### src/rtl/reg_transfer_unit_pkg.sv
// Shared definitions for the register transfer unit.
// Holds the sequencer state encoding, register index width, register count,
// default data width and the write-port request record used by the bank.
package reg_transfer_unit_pkg;

    localparam int REG_IDX_W = 3;
    localparam int NUM_REGS  = 8;
    localparam int DEF_WIDTH = 16;
    localparam int CNT_W     = 4;

    typedef enum logic [1:0] {
        IDLE    = 2'd0,
        SETTLE  = 2'd1,
        CAPTURE = 2'd2
    } xfer_state_t;

    // Write-port request; data travels alongside because its width is a
    // module parameter.
    typedef struct packed {
        logic                 we;
        logic [REG_IDX_W-1:0] addr;
    } wr_req_t;

endpackage

### src/rtl/reg_transfer_unit_reg_bank_8.sv
// reg_bank_8: eight WIDTH-bit registers with two write ports.
// Ports:
//   clk, rst            - rising-edge clock, synchronous active-high reset
//   xfer_req/xfer_data  - write port from the transfer sequencer
//   ext_req/ext_data    - external direct-load write port
//   regs                - all register contents, packed, index 0..7
// When both ports target the same register in one cycle the transfer write
// is kept; writes to different registers both land.
module reg_bank_8
    import reg_transfer_unit_pkg::*;
#(
    parameter int               WIDTH     = DEF_WIDTH,
    parameter logic [WIDTH-1:0] RESET_VAL = '0
) (
    input  logic                               clk,
    input  logic                               rst,
    input  wr_req_t                            xfer_req,
    input  logic [WIDTH-1:0]                   xfer_data,
    input  wr_req_t                            ext_req,
    input  logic [WIDTH-1:0]                   ext_data,
    output logic [NUM_REGS-1:0][WIDTH-1:0]     regs
);

    always_ff @(posedge clk) begin
        if (rst) begin
            for (int i = 0; i < NUM_REGS; i++) regs[i] <= RESET_VAL;
        end else begin
            for (int i = 0; i < NUM_REGS; i++) begin
                if (xfer_req.we && xfer_req.addr == REG_IDX_W'(i))
                    regs[i] <= xfer_data;
                else if (ext_req.we && ext_req.addr == REG_IDX_W'(i))
                    regs[i] <= ext_data;
            end
        end
    end

endmodule

### src/rtl/reg_transfer_unit.sv
// reg_transfer_unit: eight-entry register bank plus a MOV Rd,Rs sequencer
// that drives an external 8:1 mux (r0..r7 -> in0..in7, sel -> select) and
// captures the mux output returned on bus_in.
// Ports:
//   clk, rst                     - clock, synchronous active-high reset
//   ext_load/ext_addr/ext_data   - direct register load, any state
//   cmd_valid/cmd_ready          - transfer handshake
//   cmd_src/cmd_dst              - source / destination register index
//   bus_in                       - mux output fed back
//   sel                          - mux select, holds last accepted source
//   done                         - one-cycle pulse after the destination write
//   r0..r7                       - register contents
module reg_transfer_unit
    import reg_transfer_unit_pkg::*;
#(
    parameter int               WIDTH         = DEF_WIDTH,
    parameter int               SETTLE_CYCLES = 1,
    parameter logic [WIDTH-1:0] RESET_VAL     = '0
) (
    input  logic                 clk,
    input  logic                 rst,
    input  logic                 ext_load,
    input  logic [REG_IDX_W-1:0] ext_addr,
    input  logic [WIDTH-1:0]     ext_data,
    input  logic                 cmd_valid,
    output logic                 cmd_ready,
    input  logic [REG_IDX_W-1:0] cmd_src,
    input  logic [REG_IDX_W-1:0] cmd_dst,
    input  logic [WIDTH-1:0]     bus_in,
    output logic [REG_IDX_W-1:0] sel,
    output logic                 done,
    output logic [WIDTH-1:0]     r0,
    output logic [WIDTH-1:0]     r1,
    output logic [WIDTH-1:0]     r2,
    output logic [WIDTH-1:0]     r3,
    output logic [WIDTH-1:0]     r4,
    output logic [WIDTH-1:0]     r5,
    output logic [WIDTH-1:0]     r6,
    output logic [WIDTH-1:0]     r7
);

    localparam logic [CNT_W-1:0] CNT_INIT = CNT_W'(SETTLE_CYCLES - 1);

    xfer_state_t                   state, state_nx;
    logic [CNT_W-1:0]              cnt;
    logic [REG_IDX_W-1:0]          src_q, dst_q;
    wr_req_t                       xfer_req, ext_req;
    logic [NUM_REGS-1:0][WIDTH-1:0] regs;

    always_ff @(posedge clk) begin
        if (rst) begin
            state <= IDLE;
            cnt   <= '0;
            src_q <= '0;
            dst_q <= '0;
            done  <= 1'b0;
        end else begin
            state <= state_nx;
            // done marks the cycle following the destination write
            done  <= (state == CAPTURE);
            case (state)
                IDLE: if (cmd_valid) begin
                    src_q <= cmd_src;
                    dst_q <= cmd_dst;
                    cnt   <= CNT_INIT;
                end
                SETTLE: if (cnt != '0) cnt <= cnt - 1'b1;
                default: ;
            endcase
        end
    end

    always_comb begin
        state_nx  = state;
        cmd_ready = 1'b0;
        case (state)
            IDLE: begin
                cmd_ready = 1'b1;
                if (cmd_valid) state_nx = SETTLE;
            end
            SETTLE:  if (cnt == '0) state_nx = CAPTURE;
            CAPTURE: state_nx = IDLE;
            default: state_nx = IDLE;
        endcase
    end

    // sel is the latched source, so it only moves on command acceptance
    assign sel = src_q;

    always_comb begin
        xfer_req      = '0;
        xfer_req.we   = (state == CAPTURE);
        xfer_req.addr = dst_q;
        ext_req       = '0;
        ext_req.we    = ext_load;
        ext_req.addr  = ext_addr;
    end

    reg_bank_8 #(
        .WIDTH     (WIDTH),
        .RESET_VAL (RESET_VAL)
    ) u_bank (
        .clk       (clk),
        .rst       (rst),
        .xfer_req  (xfer_req),
        .xfer_data (bus_in),
        .ext_req   (ext_req),
        .ext_data  (ext_data),
        .regs      (regs)
    );

    assign r0 = regs[0];
    assign r1 = regs[1];
    assign r2 = regs[2];
    assign r3 = regs[3];
    assign r4 = regs[4];
    assign r5 = regs[5];
    assign r6 = regs[6];
    assign r7 = regs[7];

endmodule

### config.mk
export PLATFORM = asap7
export DESIGN_NAME = reg_transfer_unit
export DESIGN_NICKNAME = d
export VERILOG_FILES = /design/src/rtl/reg_transfer_unit_pkg.sv /design/src/rtl/reg_transfer_unit_reg_bank_8.sv /design/src/rtl/reg_transfer_unit.sv
export SDC_FILE = /design/constraint.sdc
export NUM_CORES = 1
export LEC_CHECK = 0
export BUFFER_PORTS_ARGS = -buffer_cell BUFx2_ASAP7_75t_R
export CORE_UTILIZATION = 30
export CORNER = TC
export DETAILED_ROUTE_END_ITERATION = 8
export HOLD_SLACK_MARGIN = 3.0
export PLACE_DENSITY = 0.56
export RECOVER_POWER = 25
export SYNTH_ARGS = -nofsm -noshare
export SYNTH_HDL_FRONTEND = slang
export SYNTH_SLANG_ARGS = --single-unit
### constraint.sdc
# times in ps, capacitances in fF
create_clock -name clk -period 336 [get_ports clk]
set_input_delay 16.8 -clock clk [delete_from_list [all_inputs] [get_ports clk]]
set_output_delay 16.8 -clock clk [all_outputs]
set_load 2 [all_outputs]
==> qor.csv <==
metric,value,unit
run status,completed,
Startpoint Class,register,
utilization after layout,0.373,
#FFs+latches synth,141,
Area contributors post-synth,"DFFHQNx1, AOI221x1, OA21x2, NAND2x1, INVx1",
reg2reg path depth,4,
r2r setup slk,33,ps
"Endpoint, Worst Hold",u_bank.regs[105],
die area,460,um2
IO Count,178,
clock latency on the worst-skew pair,85,ps
slew of the pin with the lowest slew margin,170,ps
die height,21.5,um
Clock Path Buffers,2,
final WL,3680,um
clk_skew,4.79,ps
"area leader, netlist",DFFHQNx1,
"Min Clock Period, post-route",303,ps
Antenna diodes,0,
Synth top cells by count,"INVx1, DFFHQNx1, NAND2x1",
largest net degree at the start of global routing,64,
synthesized instance count,863,
Die Wd,21.5,um
vias,9258,
Post-Route Setup TNS,0,ps
Synth Cell Area,114,um2
first-pass GRT wire length,5190,um
grt M4 use,0.0296,
crit-path max FO,16,
WL/cell,2.96,um
YS warnings,1,
Layout area overhead,22.1,%
CTS tree,done,
WS Path Type,reg -> reg,
grt M2 use,0.238,
total power,1.36,mW
Pins Over Slew Limit,0,
All-Layer GR Usage,0.0955,
CTS sink count,141,
CP endpoint kind,register,
M3 usage,0.174,
share of cells above drive strength 1,0.460,
vias per cell,7.46,
iteration count of the initial detailed-routing pass,4,
hold wc startpoint,ext_data[9],
ys flop type,DFFHQNx1,
syn_area_per_cell,0.132,um2
area share of the largest cell type after synthesis,0.362,
Post-CTS Setup Inserts,0,
unrepaired setup endpoints after global routing,false,
PortBufs,177,
Routed Antenna Nets,0,
syn nets,908,
final setup fails,0,
Placeable Area,372,um2
# nets final,1131,
Synth async-reset ratio,0,
clock slew at reported path FFs,17,ps
1st-iter DRT viols,216,
VDD IR max,0.00322,V
Post-CTS Resized,0,
CTS root buffer,BUFx4,
total gr overflow,0,
P_leak,134,nW
"count leader, synth",INVx1,
hpwl dp,2410,um
Hold Path Class,in -> reg,
Fin. Hold Viols,0,
htree depth,4,
P per Cell Area,9800,nW/um2
Max-slew headroom,0.468,
RD Place Congestion,0.550,
Crit Reg-Reg Startpoint,state[0],
sequential area share after synthesis,0.362,
Synth cell types,35,
hold depth,4,
R2R Path End,u_bank.regs[125],
TritonCTS Buffers,17,
Max-cap violations,0,
most crowded layer after global routing,M2,
drt drc,0,
"Hold-fix buffers, CTS",93,
# rows,71,
Critical Path AT,369,ps
vias in the first global route,8193,
Critical Path RT,402,ps
FMAX,3.30,GHz
Initial Utilization,0.306,
final worst-path cycle share,0.902,
-- flip-flops by register name (all words and copies together), names as in the netlist --
name	count
done	1
cnt	4
dst_q	3
sel	3
state	2
u_bank.regs	128
-- cell families after synthesis --
logic type / after synthesis / share of synthesized area
flops: 141 / 0.362
buf+inv: 249 / 0.127
simple gates: 206 / 0.171
compound gates: 267 / 0.340
-- placed cells by master (no fill, tap or decap), drive strengths merged, types with 8 or more instances in the layout --
cell,synthesis,layout
DFFHQN,141,141
NAND2,112,112
OA21,110,110
OR3,21,21
BUF,86,316
AND3,25,25
AOI221,90,90
INV,163,169
OR5,8,8
AND2,8,8
AOI211,18,18
OA211,43,43
AND4,12,12
-- stage by stage --
stage / cells / cell area, um2 / setup slack [ps] / hold WS (ps)
detailed placement: 1115 / 125 / 42.3 / 54.3
global placement: 1115 / 125 / 43.8 / 54.5
floorplan: 863 / 114 / 87.5 / 36.0
finish: 1241 / 139 / 33.0 / 6.01
CTS: 1240 / 139 / 36.2 / 3.14
global route: 1241 / 139 / 26.3 / 3.86
-- worst max-delay path by stage --
stage	from	end	slack, ps
finish	state[0]	u_bank.regs[125]	33
global route	state[0]	u_bank.regs[125]	26
CTS	state[0]	u_bank.regs[126]	36
detailed placement	state[0]	u_bank.regs[121]	42
global placement	state[0]	u_bank.regs[127]	44
floorplan	dst_q[0]	u_bank.regs[110]	87
-- power breakdown --
group          leakage (nW)  switching [mW]  internal, mW
clock network          10.1           0.220         0.398
registers              31.1          0.0146         0.529
logic                  93.2           0.116        0.0834
-- per-layer routing --
metal | wire [um] | share of wire
M2 | 1550 | 0.42
M3 | 1630 | 0.44
M4 | 363 | 0.099
M5 | 132 | 0.036
M6 | 0 | 0
M7 | 0 | 0
-- area by class of cell --
type / instances / area [um2]
fill: 1862 / 233
multi-input combinational: 473 / 58.1
sequential: 141 / 41.1
timing repair buffer: 290 / 21.5
inverter: 163 / 7.28
clock buffer: 26 / 6.14
tap: 142 / 4.14
clock inverter: 6 / 0.554
-- critical path, cell delays in order, from the launching register on --
cell,delay (ps)
DFFHQNx1,86
INVx4,21
OR5x1,87
OA211x2,66
AOI211x1,16
No activity file was read; power rests on OpenSTA's default activity.
